### src/rtl/icache_responder.sv
// Direct-mapped, one-word-per-frame instruction cache between datapath fetch and memory arbiter.
// Latency: hit 0 cycles; miss holds in FILL until iwait drops, then IDLE re-evaluates the request.
// Backpressure: iwait stalls FILL; ihit stays low meanwhile. Optional counters via ICACHE_STATS_EN.
module icache_responder #(
    parameter int SETS  = 16,
    parameter int IDX_W = $clog2(SETS)
) (
    input  logic        CLK,
    input  logic        RST,
    input  logic        imemREN,
    input  logic [31:0] imemaddr,
    output logic        ihit,
    output logic [31:0] imemload,
    input  logic        flush,
    output logic        iREN,
    output logic [31:0] iaddr,
    input  logic        iwait,
    input  logic [31:0] iload
`ifdef ICACHE_STATS_EN
    ,
    output logic [31:0] hit_count,
    output logic [31:0] miss_count
`endif
);

    localparam int TAG_W = 30 - IDX_W;

    typedef enum logic {IDLE, FILL} state_t;

    state_t           state;
    state_t           next_state;

    logic [SETS-1:0]  valid;
    logic [TAG_W-1:0] tags [SETS];
    logic [31:0]      data [SETS];
    logic [29:0]      miss_addr;

    logic [IDX_W-1:0] req_idx;
    logic [TAG_W-1:0] req_tag;
    logic [IDX_W-1:0] fill_idx;
    logic [TAG_W-1:0] fill_tag;
    logic             hit_raw;
    logic             start_fill;
    logic             fill_done;
    logic             unused_addr_bits;

    assign req_idx          = imemaddr[IDX_W+1:2];
    assign req_tag          = imemaddr[31:IDX_W+2];
    assign fill_idx         = miss_addr[IDX_W-1:0];
    assign fill_tag         = miss_addr[29:IDX_W];
    assign unused_addr_bits = ^imemaddr[1:0];

    assign hit_raw    = imemREN & valid[req_idx] & (tags[req_idx] == req_tag);
    assign start_fill = (state == IDLE) & imemREN & ~hit_raw & ~flush;
    assign fill_done  = (state == FILL) & ~iwait;

    always_ff @(posedge CLK) begin
        if (RST) begin
            state <= IDLE;
        end else begin
            state <= next_state;
        end
    end

    always_comb begin
        next_state = state;
        case (state)
            IDLE: begin
                if (start_fill) begin
                    next_state = FILL;
                end
            end
            FILL: begin
                if (flush || !iwait) begin
                    next_state = IDLE;
                end
            end
            default: next_state = IDLE;
        endcase
    end

    always_comb begin
        ihit     = 1'b0;
        imemload = 32'd0;
        iREN     = 1'b0;
        iaddr    = 32'd0;
        case (state)
            IDLE: begin
                if (hit_raw && !flush) begin
                    ihit     = 1'b1;
                    imemload = data[req_idx];
                end
            end
            FILL: begin
                iREN  = 1'b1;
                iaddr = {miss_addr, 2'b00};
            end
            default: ;
        endcase
    end

    // A flush landing on the completing fill wins: the frame stays invalid.
    always_ff @(posedge CLK) begin
        if (RST || flush) begin
            valid <= '0;
        end else if (fill_done) begin
            valid[fill_idx] <= 1'b1;
        end
    end

    always_ff @(posedge CLK) begin
        if (fill_done && !flush) begin
            data[fill_idx] <= iload;
            tags[fill_idx] <= fill_tag;
        end
    end

    always_ff @(posedge CLK) begin
        if (RST) begin
            miss_addr <= 30'd0;
        end else if (start_fill) begin
            miss_addr <= imemaddr[31:2];
        end
    end

`ifdef ICACHE_STATS_EN
    always_ff @(posedge CLK) begin
        if (RST) begin
            hit_count  <= 32'd0;
            miss_count <= 32'd0;
        end else begin
            if (ihit && hit_count != 32'hFFFF_FFFF) begin
                hit_count <= hit_count + 32'd1;
            end
            if (start_fill && miss_count != 32'hFFFF_FFFF) begin
                miss_count <= miss_count + 32'd1;
            end
        end
    end
`endif

endmodule

### config.mk
export PLATFORM = ihp-sg13g2
export DESIGN_NAME = icache_responder
export DESIGN_NICKNAME = d
export VERILOG_FILES = /design/src/rtl/icache_responder.sv
export SDC_FILE = /design/constraint.sdc
export NUM_CORES = 1
export LEC_CHECK = 0
export ABC_AREA = 1
export BUFFER_PORTS_ARGS = -buffer_cell sg13g2_buf_2
export CAP_MARGIN = 5
export CORE_ASPECT_RATIO = 0.5
export CORE_MARGIN = 20
export CORE_UTILIZATION = 45
export CTS_CLUSTER_DIAMETER = 50
export DETAILED_ROUTE_END_ITERATION = 8
export GPL_ROUTABILITY_DRIVEN = 0
export PLACE_DENSITY = 0.74
export SETUP_SLACK_MARGIN = 0.15
export SYNTH_ARGS = -nofsm -noshare
export SYNTH_HDL_FRONTEND = slang
export SYNTH_SLANG_ARGS = --single-unit
### constraint.sdc
create_clock -name CLK -period 2.64 [get_ports CLK]
set_clock_uncertainty 0.2 [all_clocks]
set_input_delay 0.528 -clock CLK [delete_from_list [all_inputs] [get_ports CLK]]
set_output_delay 0.528 -clock CLK [all_outputs]
set_load 0.02 [all_outputs]
==> results of run 1 <==
## area by class of cell
class                      instances  area [µm²]
clock buffer                     182        8190
clock inverter                    13       83.46
fill                           10390       85160
inverter                         376        2119
multi-input combinational       3844       32910
sequential                       975       47760
tie                              977        7091
timing repair buffer            1128       11140
## cell families (layout without fill, tap and decap cells)
group,after synthesis,in the layout,share of synthesized area
flops,975,975,0.5390
compound gates,1569,1569,0.1610
buf+inv,893,1699,0.09051
mux,14,14,0.002867
simple gates,2258,2258,0.2059
other cells,2,977,0.0001638
xor+xnor,3,3,0.0004914
## Yosys cell counts (all sizes together) (2+ instances only)
master | n | area (µm²)
nor3 | 39 | 368.3
nand3 | 405 | 3674
nand4 | 2 | 21.77
nand2 | 1352 | 10000
nor2b | 90 | 921.7
nor2 | 175 | 1306
mux2 | 14 | 254.0
dfrbpq | 975 | 47760
nand3b | 48 | 609.6
xnor2 | 3 | 43.55
nor4 | 2 | 21.77
nand2b | 143 | 1297
buf | 517 | 5900
a21oi | 327 | 2994
inv | 376 | 2119
o21ai | 1240 | 11250
## timing repair
action | CTS | global route
setup endpoints to repair | 33 | 64
gates resized for setup | 41 | 50
endpoints found under the hold margin | 4 | 0
setup buffers | 48 | 15
hold buffers | 3 | 0
pin swaps | 17 | 11
## metal layers
metal   GRT usage  share of wire  vias to the layer above
Metal4   0.003269          0.045                       24
Metal3     0.1765           0.45                     1307
Metal5          0         0.0017                        -
Metal2     0.2481           0.50                    19480
Metal1          -              -                    22110
## flip-flops by register name, indices dropped and copies added (netlist names)
signal / flops
data: 512
tags: 416
miss_addr: 30
valid: 16
state: 1
## worst max-delay path: cells and delay by family
kind | cells | cell delay, ns
and+or+nand+nor | 12 | 0.85
buffers and inverters | 29 | 2.01
AOI/OAI and AO/OA | 2 | 0.21
## path summary, 6_finish.rpt
check	to	from	cells past startpoint
max	miss_addr[26]$_SDFFE_PP0P_	imemaddr[4]	43
min reg2reg	tags[2][1]$_DFFE_PP_	tags[2][1]$_DFFE_PP_	2
min	state$_SDFF_PP0_	RST	2
max reg2reg	miss_addr[26]$_SDFFE_PP0P_	tags[0][19]$_DFFE_PP_	38
## per-stage QoR
step           cells    util  worst slack, ns
2_1_floorplan   6689       -          0.08503
3_3_place_gp    7231  0.5123          -0.7296
3_5_place_dp    7234  0.5124          -0.9353
4_1_cts         7480  0.5589          -0.6570
5_1_grt         7495  0.5621          -0.9899
6_report        7495  0.5621          -0.8949
## power by group through the flow
stage	Combinational (W)	Clock, W	Sequential [W]
finish	0.00216	0.0148	0.0209
global route	0.00239	0.0154	0.0210
CTS	0.00208	0.0149	0.0209
detailed placement	0.00202	0	0.0211
global placement	0.00198	0	0.0211
floorplan	0.00144	0	0.0210
==> metrics.md, run 1 <==
| Metric | Value |
|---|---|
| Psw | `about 0.0064 W` |
| Clock Power Share | `0.391` |
| Critical path's slowest cell | `nand2_2` |
| Critical path class | `in2reg` |
| Largest net degree at the start of global routing | `17` |
| Sw frac | `0.1686` |
| Post-route minimum period | `3.535 ns` |
| CP most frequent cell | `buf_1` |
| Cell Pwr Density | `347.0 nW/µm²` |
| Max Cap Viol | `0` |
| Max stage delay on crit path | `approximately 0.13 ns` |
| Final setup fails | `64` |
| Setup TNS | `-50.20 ns` |
| Tap cells | `0` |
| WL/cell | `26.59 µm` |
| Sequential share of power | `0.552` |
| Final ANT Viol Nets | `0` |
| Yosys cell types | `33` |
| Io pins | `roughly 140` |
| Initial DRC count | `~2700` |
| Clk slew on worst S/H paths | `around 0.020 ns` |
| Chip height | `approximately 350 µm` |
| H-tree Lvls | `5` |
| Worst EP required | `between 2 and 3 ns` |
| Leak | `approximately 6000 nW` |
| Global Route Usage Sum | `0.1053` |
| Worst Setup End Kind | `register` |
| Synth Area per Inst | `15.51 µm²` |
| Antenna violations before repair | `0` |
| FF+latch count, synth | `approximately 980` |
| Post-route DRC | `0` |
| Total Power | `approximately 0.038 W` |
| VDD IR max | `between 10 and 15 mV` |
| Die width | `667.6 µm` |
| Commonest non-fill, non-tap cell in the layout | `nand2_1` |
| Worst slew pin tran | `0.4909 ns` |
| # clock sinks | `just under 1000` |
| Clock root buffer | `buf_16` |
| Metal4 wire length | `around 8900 µm` |
| Slew Limit Fails | `0` |
| Sequential area share after synthesis | `0.5390` |
| Die area | `236200 µm²` |
| Power Internal | `0.03153 W` |
| Nature of the critical path startpoint | `input pin` |
| First-pass DRT Iterations | `5` |
| Worst skew pair latency | `0.42 ns` |
| RSZ-0062 raised after global routing | `yes` |
| N_diodes | `0` |
| Rel. slew slack | `0.8042` |
| Synth Instances | `5714` |
| Top FF cell, synth | `dfrbpq_1` |
| Synth warnings | `1` |
| Worst hold margin | `0.05898 ns` |
| Cell Area, Placed | `99650 µm²` |
| Final hold vios | `0` |
| Clock buffer depth | `4` |
| Status | `complete, but fails checks` |
| CTS buffer count | `between 150 and 200` |
| GRT Residual Overflow | `0` |
| Synthesis-to-layout area growth | `23.35%` |
| TritonCTS clock tree | `built` |
| Vias in the first global route | `41970` |
| Fraction of layout cells with a size suffix above 1 | `0.09353` |
| Vias post-DR | `between 40000 and 50000` |
| Post-Syn Area | `roughly 90000 µm²` |
| Comb pwr share | `0.057` |
| Failing checks | `fanout limit, setup timing` |
| Routed WL | `between 150000 and 200000 µm` |
| Max-fanout violation count | `1` |
| Fmax | `approximately 280 MHz` |
| Via-per-instance ratio | `around 5.7` |
| Site row count | `82` |
| Worst endpoint data arrival time | `between 3 and 4 ns` |
| Initial core utilization | `0.4557` |
| # port buffers | `130` |
| Final Instance Area | `109300 µm²` |
| Final #Nets | `7547` |
| Worst setup margin | `-0.8949 ns` |
| Crit Path Max Fanout | `8` |
| Final period util | `1.339` |
| R2R Setup Slk | `-0.55 ns` |
| Hold Crit Class | `in2reg` |
| Most frequent cells in the layout | `1291 x nand2_1, 1240 x o21ai_1, 975 x dfrbpq_1, 975 x tiehi, 757 x buf_1` |
| Core Region | `between 150000 and 200000 µm²` |
| DR WL Metal3 | `roughly 90000 µm` |
| Post-DP HPWL | `149700 µm` |
| First-pass GRT wire length | `roughly 300000 µm` |
| Metal2 WL | `around 100000 µm` |
(Power assumes the default switching activity.)
==> run 2: changes to the inputs <==
--- a/config.mk
+++ b/config.mk
@@ -16,6 +16,7 @@
 export GPL_ROUTABILITY_DRIVEN = 0
 export PLACE_DENSITY = 0.74
 export SETUP_SLACK_MARGIN = 0.15
+export SKIP_LAST_GASP = 1
 export SYNTH_ARGS = -nofsm -noshare
 export SYNTH_HDL_FRONTEND = slang
 export SYNTH_SLANG_ARGS = --single-unit
==> run 2 against run 1 <==
- die area is the same
- the run still ends with fanout limit, setup timing unresolved
- sequential cell count did not move
- highest routed layer unchanged
- clock power about the same
- first-iteration DRC count is 2.6% higher
==> metrics.md, run 2 (synthesis gave the netlist of run 1 again) <==
| Metric | Value |
|---|---|
| Post-route minimum period | `3.546 ns` |
| Core Region | `roughly 190000 µm²` |
| Fin util | `0.5626` |
| Worst setup margin | `-0.9063 ns` |
| Power Internal | `0.03154 W` |
| Sw frac | `0.1685` |
| Cell Pwr Density | `between 300 and 400 nW/µm²` |
| Fillers | `10380` |
| Io pins | `between 100 and 150` |
| Clock Power Share | `0.391` |
| Critical path's slowest cell | `nand3_1` |
| RSZ-0062 raised after global routing | `yes` |
| H-tree Lvls | `5` |
| # port buffers | `130` |
| Final hold vios | `0` |
| Final #Nets | `roughly 7500` |
| R2R Path Start | `tags[0][19]$_DFFE_PP_` |
| GR Util Metal3 | `0.1765` |
| Max-fanout violation count | `1` |
| VDD IR max | `approximately 13 mV` |
| WL/cell | `26.61 µm` |
| CP most frequent cell | `buf_1` |
| Fraction of layout cells with a size suffix above 1 | `0.09364` |
| N_diodes | `0` |
| GR Layer Usage Metal4 | `0.003269` |
| Rel. slew slack | `0.7954` |
| Max stage delay on crit path | `about 0.13 ns` |
| Antenna violations before repair | `0` |
| TritonCTS clock tree | `built` |
| Fmax | `roughly 280 MHz` |
| Hold Crit Class | `in2reg` |
| Crit Path Max Fanout | `8` |
| Total Power | `0.03794 W` |
| Commonest non-fill, non-tap cell in the layout | `nand2_1` |
| Vias post-DR | `approximately 43000` |
| Worst skew pair latency | `between 0.4 and 0.5 ns` |
| Initial core utilization | `0.4557` |
| Routed WL | `~200000 µm` |
| Synthesis-to-layout area growth | `23.47%` |
| Worst slack at placement | `-0.9353 ns` |
| Min-delay src | `RST` |
| Final setup fails | `64` |
| Initial DRC count | `2760` |
| # clock sinks | `~980` |
| CTS buffer count | `between 150 and 200` |
| Final ANT Viol Nets | `0` |
| First-pass GRT wire length | `299900 µm` |
| Leak | `~6000 nW` |
| Nature of the critical path startpoint | `input pin` |
| Via-per-instance ratio | `~5.7` |
| First-pass DRT Iterations | `7` |
| Status | `complete, but fails checks` |
| Vias in the first global route | `approximately 42000` |
| Flip-flop count of the largest register after layout | `slightly above 500` |
| Worst setup startpoint | `imemaddr[4]` |
| Psw | `0.006394 W` |
| Setup TNS | `-49.43 ns` |
| Global Route Usage Sum | `0.1053` |
| Reg with most FFs | `data` |
| Die area | `roughly 240000 µm²` |
| Chip height | `about 350 µm` |
| Most frequent cells in the layout | `1291 x nand2_1, 1240 x o21ai_1, 975 x dfrbpq_1, 975 x tiehi, 763 x buf_1` |
| GRT Residual Overflow | `0` |
| Metal2 Usage GRT | `0.2481` |
| R2R Setup Slk | `-0.57 ns` |
| Final period util | `1.343` |
| Worst slew pin tran | `between 0.5 and 0.6 ns` |
| Clock root buffer | `buf_16` |
| Clock buffer depth | `4` |
| Comb pwr share | `0.057` |
| Worst Setup End Kind | `register` |
| Worst EP required | `around 2.7 ns` |
| Max Cap Viol | `0` |
| Sequential share of power | `0.552` |
| Largest net degree at the start of global routing | `17` |
| Critical path class | `in2reg` |
| Tap cells | `0` |
| Worst endpoint data arrival time | `around 3.6 ns` |
| Clk slew on worst S/H paths | `about 0.020 ns` |
| Site row count | `82` |
| Grt peak-use layer | `Metal2` |
| Slew Limit Fails | `0` |
| Failing checks | `fanout limit, setup timing` |
| Post-route DRC | `0` |
| Post-DP HPWL | `149700 µm` |
| Top Registers | `data x512, tags x416, miss_addr x30` |
| Die width | `667.6 µm` |
run 2: final timing paths:
check | end | cells past startpoint
min | state$_SDFF_PP0_ | 2
max | miss_addr[29]$_SDFFE_PP0P_ | 43
max reg2reg | miss_addr[29]$_SDFFE_PP0P_ | 38
min reg2reg | tags[2][1]$_DFFE_PP_ | 2
run 2: critical path, delay by kind of cell:
kind	cells	cell delay [ns]
compound gates	2	0.20
buf+inv	29	2.00
simple gates	12	0.85
run 2: metrics by stage:
stage	std cells	instance area, µm²	hold WS [ns]
after global routing	7497	109400	0.001956
final	7497	109400	0.06078
after global placement	7231	99630	0.07460
after CTS	7480	108700	0.007541
after detailed placement	7234	99650	0.07733
after floorplan	6689	95740	0.06279
run 2: cell type report:
cell class	instances	area (µm²)	share of cell area
Multi-Input combinational cell	3844	32920	0.3009
Sequential cell	975	47760	0.4366
Inverter	376	2137	0.01954
Timing Repair Buffer	1130	11220	0.1025
Clock buffer	182	8190	0.07486
Clock inverter	13	83.46	0.0007629
Tie cell	977	7091	0.06481
run 2: power by group through the flow:
stage / Clock, W / Sequential, W / Combinational, W
global placement: 0 / 0.0211 / 0.00198
finish: 0.0148 / 0.0209 / 0.00217
CTS: 0.0149 / 0.0209 / 0.00208
detailed placement: 0 / 0.0211 / 0.00202
floorplan: 0 / 0.0210 / 0.00144
global route: 0.0154 / 0.0210 / 0.00241
run 2: per-layer routing:
metal | wire length (µm) | share of wire | up-vias
Metal1 | - | - | 22120
Metal2 | 99100 | 0.50 | 19500
Metal3 | 90590 | 0.45 | 1343
Metal4 | 9502 | 0.048 | 25
Metal5 | 297 | 0.0015 | -
run 2: timing repair:
action	in CTS	in global routing
setup buffers	48	17
hold buffers	3	0
resized for setup	39	57
hold endpoints to repair	4	0
pin swaps	14	28
endpoints found under the setup margin	33	64
==> run 3: changes to the inputs <==
--- a/config.mk
+++ b/config.mk
@@ -14,7 +14,6 @@
 export CTS_CLUSTER_DIAMETER = 50
 export DETAILED_ROUTE_END_ITERATION = 8
 export GPL_ROUTABILITY_DRIVEN = 0
-export PLACE_DENSITY = 0.74
 export SETUP_SLACK_MARGIN = 0.15
 export SKIP_LAST_GASP = 1
 export SYNTH_ARGS = -nofsm -noshare
==> run 3 against run 2 <==
- the flow still finishes with violations (fanout limit, setup timing)
- die area did not move
- sequential cell count did not move
- critical path depth fell by 24
- sequential share of layout area rose by 0.37 points
- register-to-register slack improved by 0.94 ns
- global-route usage rose by 0.31 points
- combinational power fell by 4%
- total power rose by 0.36%
- first-iteration DRC count fell by 14%
- final area fell by 0.85%
- clock-buffer cell count rose by 3
- worst hold slack improved by 0.024 ns
- largest cell class unchanged
==> metrics.md, run 3 (synthesis gave the netlist of run 1 again) <==
| Metric | Value |
|---|---|
| GR Layer Usage Metal4 | `0.003650` |
| TritonCTS clock tree | `built` |
| Routed WL | `between 200000 and 250000 µm` |
| Final #Nets | `7506` |
| Clock buffer depth | `4` |
| Flip-flop count of the largest register after layout | `~500` |
| Fmax | `~300 MHz` |
| Worst setup margin | `-0.6915 ns` |
| Crit path to | `imemload[23]` |
| RSZ-0062 raised after global routing | `yes` |
| R2R Path Start | `state$_SDFF_PP0_` |
| Most frequent cells in the layout | `1294 x nand2_1, 1240 x o21ai_1, 975 x dfrbpq_1, 975 x tiehi, 744 x buf_1` |
| Synthesis-to-layout area growth | `22.42%` |
| Worst setup startpoint | `imemaddr[2]` |
| Tap cells | `0` |
| Max-fanout violation count | `1` |
| Chip height | `around 350 µm` |
| Site row count | `a little over 80` |
| Final ANT Viol Nets | `0` |
| Die area | `236200 µm²` |
| Initial core utilization | `0.4557` |
| Post-route DRC | `0` |
| Cell Pwr Density | `351.0 nW/µm²` |
| Status | `complete, but fails checks` |
| Fraction of layout cells with a size suffix above 1 | `0.09101` |
| GRT Residual Overflow | `0` |
| Clk slew on worst S/H paths | `0.02 ns` |
| WL/cell | `27.42 µm` |
| Worst Setup End Kind | `primary output` |
| Reg with most FFs | `data` |
| Grt peak-use layer | `Metal2` |
| Worst hold margin | `0.08460 ns` |
| Commonest non-fill, non-tap cell in the layout | `nand2_1` |
| First-pass GRT wire length | `a little over 300000 µm` |
| Failing checks | `fanout limit, setup timing` |
| Die width | `667.6 µm` |
| Final hold vios | `0` |
| Vias in the first global route | `between 40000 and 50000` |
| Setup TNS | `-21.40 ns` |
| VDD IR max | `38.48 mV` |
| Core Region | `between 150000 and 200000 µm²` |
| Nature of the critical path startpoint | `input pin` |
| R2r endpoint | `tags[9][13]$_DFFE_PP_` |
| Worst EP required | `1.91 ns` |
| Top Registers | `data x512, tags x416, miss_addr x30` |
| Post-DP HPWL | `about 150000 µm` |
| Max Cap Viol | `0` |
| CTS buffer count | `178` |
| First-pass DRT Iterations | `5` |
| Largest net degree at the start of global routing | `17` |
| # clock sinks | `roughly 1000` |
| Antenna violations before repair | `0` |
| Crit Path Max Fanout | `8` |
| Worst skew pair latency | `about 0.42 ns` |
| Slew Limit Fails | `0` |
| Leak | `approximately 6000 nW` |
| Io pins | `135` |
| Hold Crit Class | `reg2reg` |
| GR Util Metal3 | `0.1831` |
| Reg2reg path depth | `9` |
| Clock root buffer | `buf_16` |
| Worst endpoint data arrival time | `roughly 2.6 ns` |
| # port buffers | `130` |
| Global Route Usage Sum | `0.1084` |
| Metal2 Usage GRT | `0.2533` |
| Vias post-DR | `43060` |
| Critical path class | `in2out` |
| Initial DRC count | `~2400` |
| Worst slew pin tran | `0.4867 ns` |
| Rel. slew slack | `0.8059` |
| H-tree Lvls | `5` |
| Final setup fails | `33` |
| R2R Setup Slk | `0.37 ns` |
| Via-per-instance ratio | `between 5 and 6` |
| Post-route minimum period | `3.331 ns` |
| N_diodes | `0` |
| Final period util | `1.262` |
-- run 3: changes by cell type in the layout (fill, tap and decap cells not counted), sizes merged --
cell / previous run / this run
inv: 389 / 395
dlygate4sd3: 3 / 1
buf: 1309 / 1269
-- run 3: worst min path at each step --
stage / startpoint / endpoint / slack, ns / cells after the start
2_1_floorplan: valid[0]$_SDFFE_PP0P_ / valid[0]$_SDFFE_PP0P_ / 0.06 / 2
3_3_place_gp: data[14][13]$_DFFE_PP_ / data[14][13]$_DFFE_PP_ / 0.08 / 2
3_5_place_dp: data[10][2]$_DFFE_PP_ / data[10][2]$_DFFE_PP_ / 0.08 / 2
4_1_cts: iload[25] / data[15][25]$_DFFE_PP_ / 0.02 / 3
5_1_grt: iload[13] / data[9][13]$_DFFE_PP_ / 0.02 / 3
6_report: tags[1][25]$_DFFE_PP_ / tags[1][25]$_DFFE_PP_ / 0.08 / 2
-- run 3: what timing repair did --
item	CTS	global route
resized for setup	57	14
hold buffers	1	0
endpoints found under the hold margin	1	0
pin swaps	21	22
gates cloned	0	0
setup buffers	10	10
endpoints found under the setup margin	50	36
-- run 3: power by group --
| group | switching, W | internal (W) |
|---|---|---|
| registers | 0.000187 | 0.0207 |
| logic | 0.00133 | 0.000756 |
| clock network | 0.00492 | 0.0101 |
-- run 3: critical path, cell delays in order --
cell and delay (ns):
buf_8 0.08, inv_8 0.05, buf_4 0.10, buf_2 0.13, nand3_1 0.12, nand3_1 0.07, nand3_1 0.22, nand2_1 0.07
nor2_1 0.05, nand3b_1 0.11, nor2_1 0.09, nand3_1 0.12, nor2_1 0.09, nand3_1 0.24, buf_4 0.18, buf_8 0.10
buf_4 0.09, nor2b_2 0.06, buf_8 0.09
-- run 3: final cells by class --
type                    instances  area (µm²)
flip-flops and latches        975       47760
fillers                     10720       85980
inverters                     376        2136
multi-input cells            3844       32920
clock inverters                19       123.4
clock buffers                 185        8326
tie cells                     977        7091
repair buffers               1085       10110
-- run 3: per-layer routing --
| layer | share of wire | routed length (µm) |
|---|---|---|
| Metal5 | 0.00062 | 126 |
| Metal4 | 0.047 | 9536 |
| Metal3 | 0.46 | 93680 |
| Metal2 | 0.49 | 101300 |
-- run 3: stage by stage --
stage	instance area, µm²	cells	utilization	total power, W	setup slack, ns
6_report	108500	7461	0.5579	0.03808	-0.6915
5_1_grt	108500	7461	0.5579	0.03899	-0.8880
4_1_cts	108300	7451	0.5569	0.03810	-0.7195
3_5_place_dp	99220	7236	0.5103	0.02308	-0.9691
3_3_place_gp	99220	7235	0.5102	0.02302	-1.032
2_1_floorplan	95740	6689	-	0.02246	0.08503
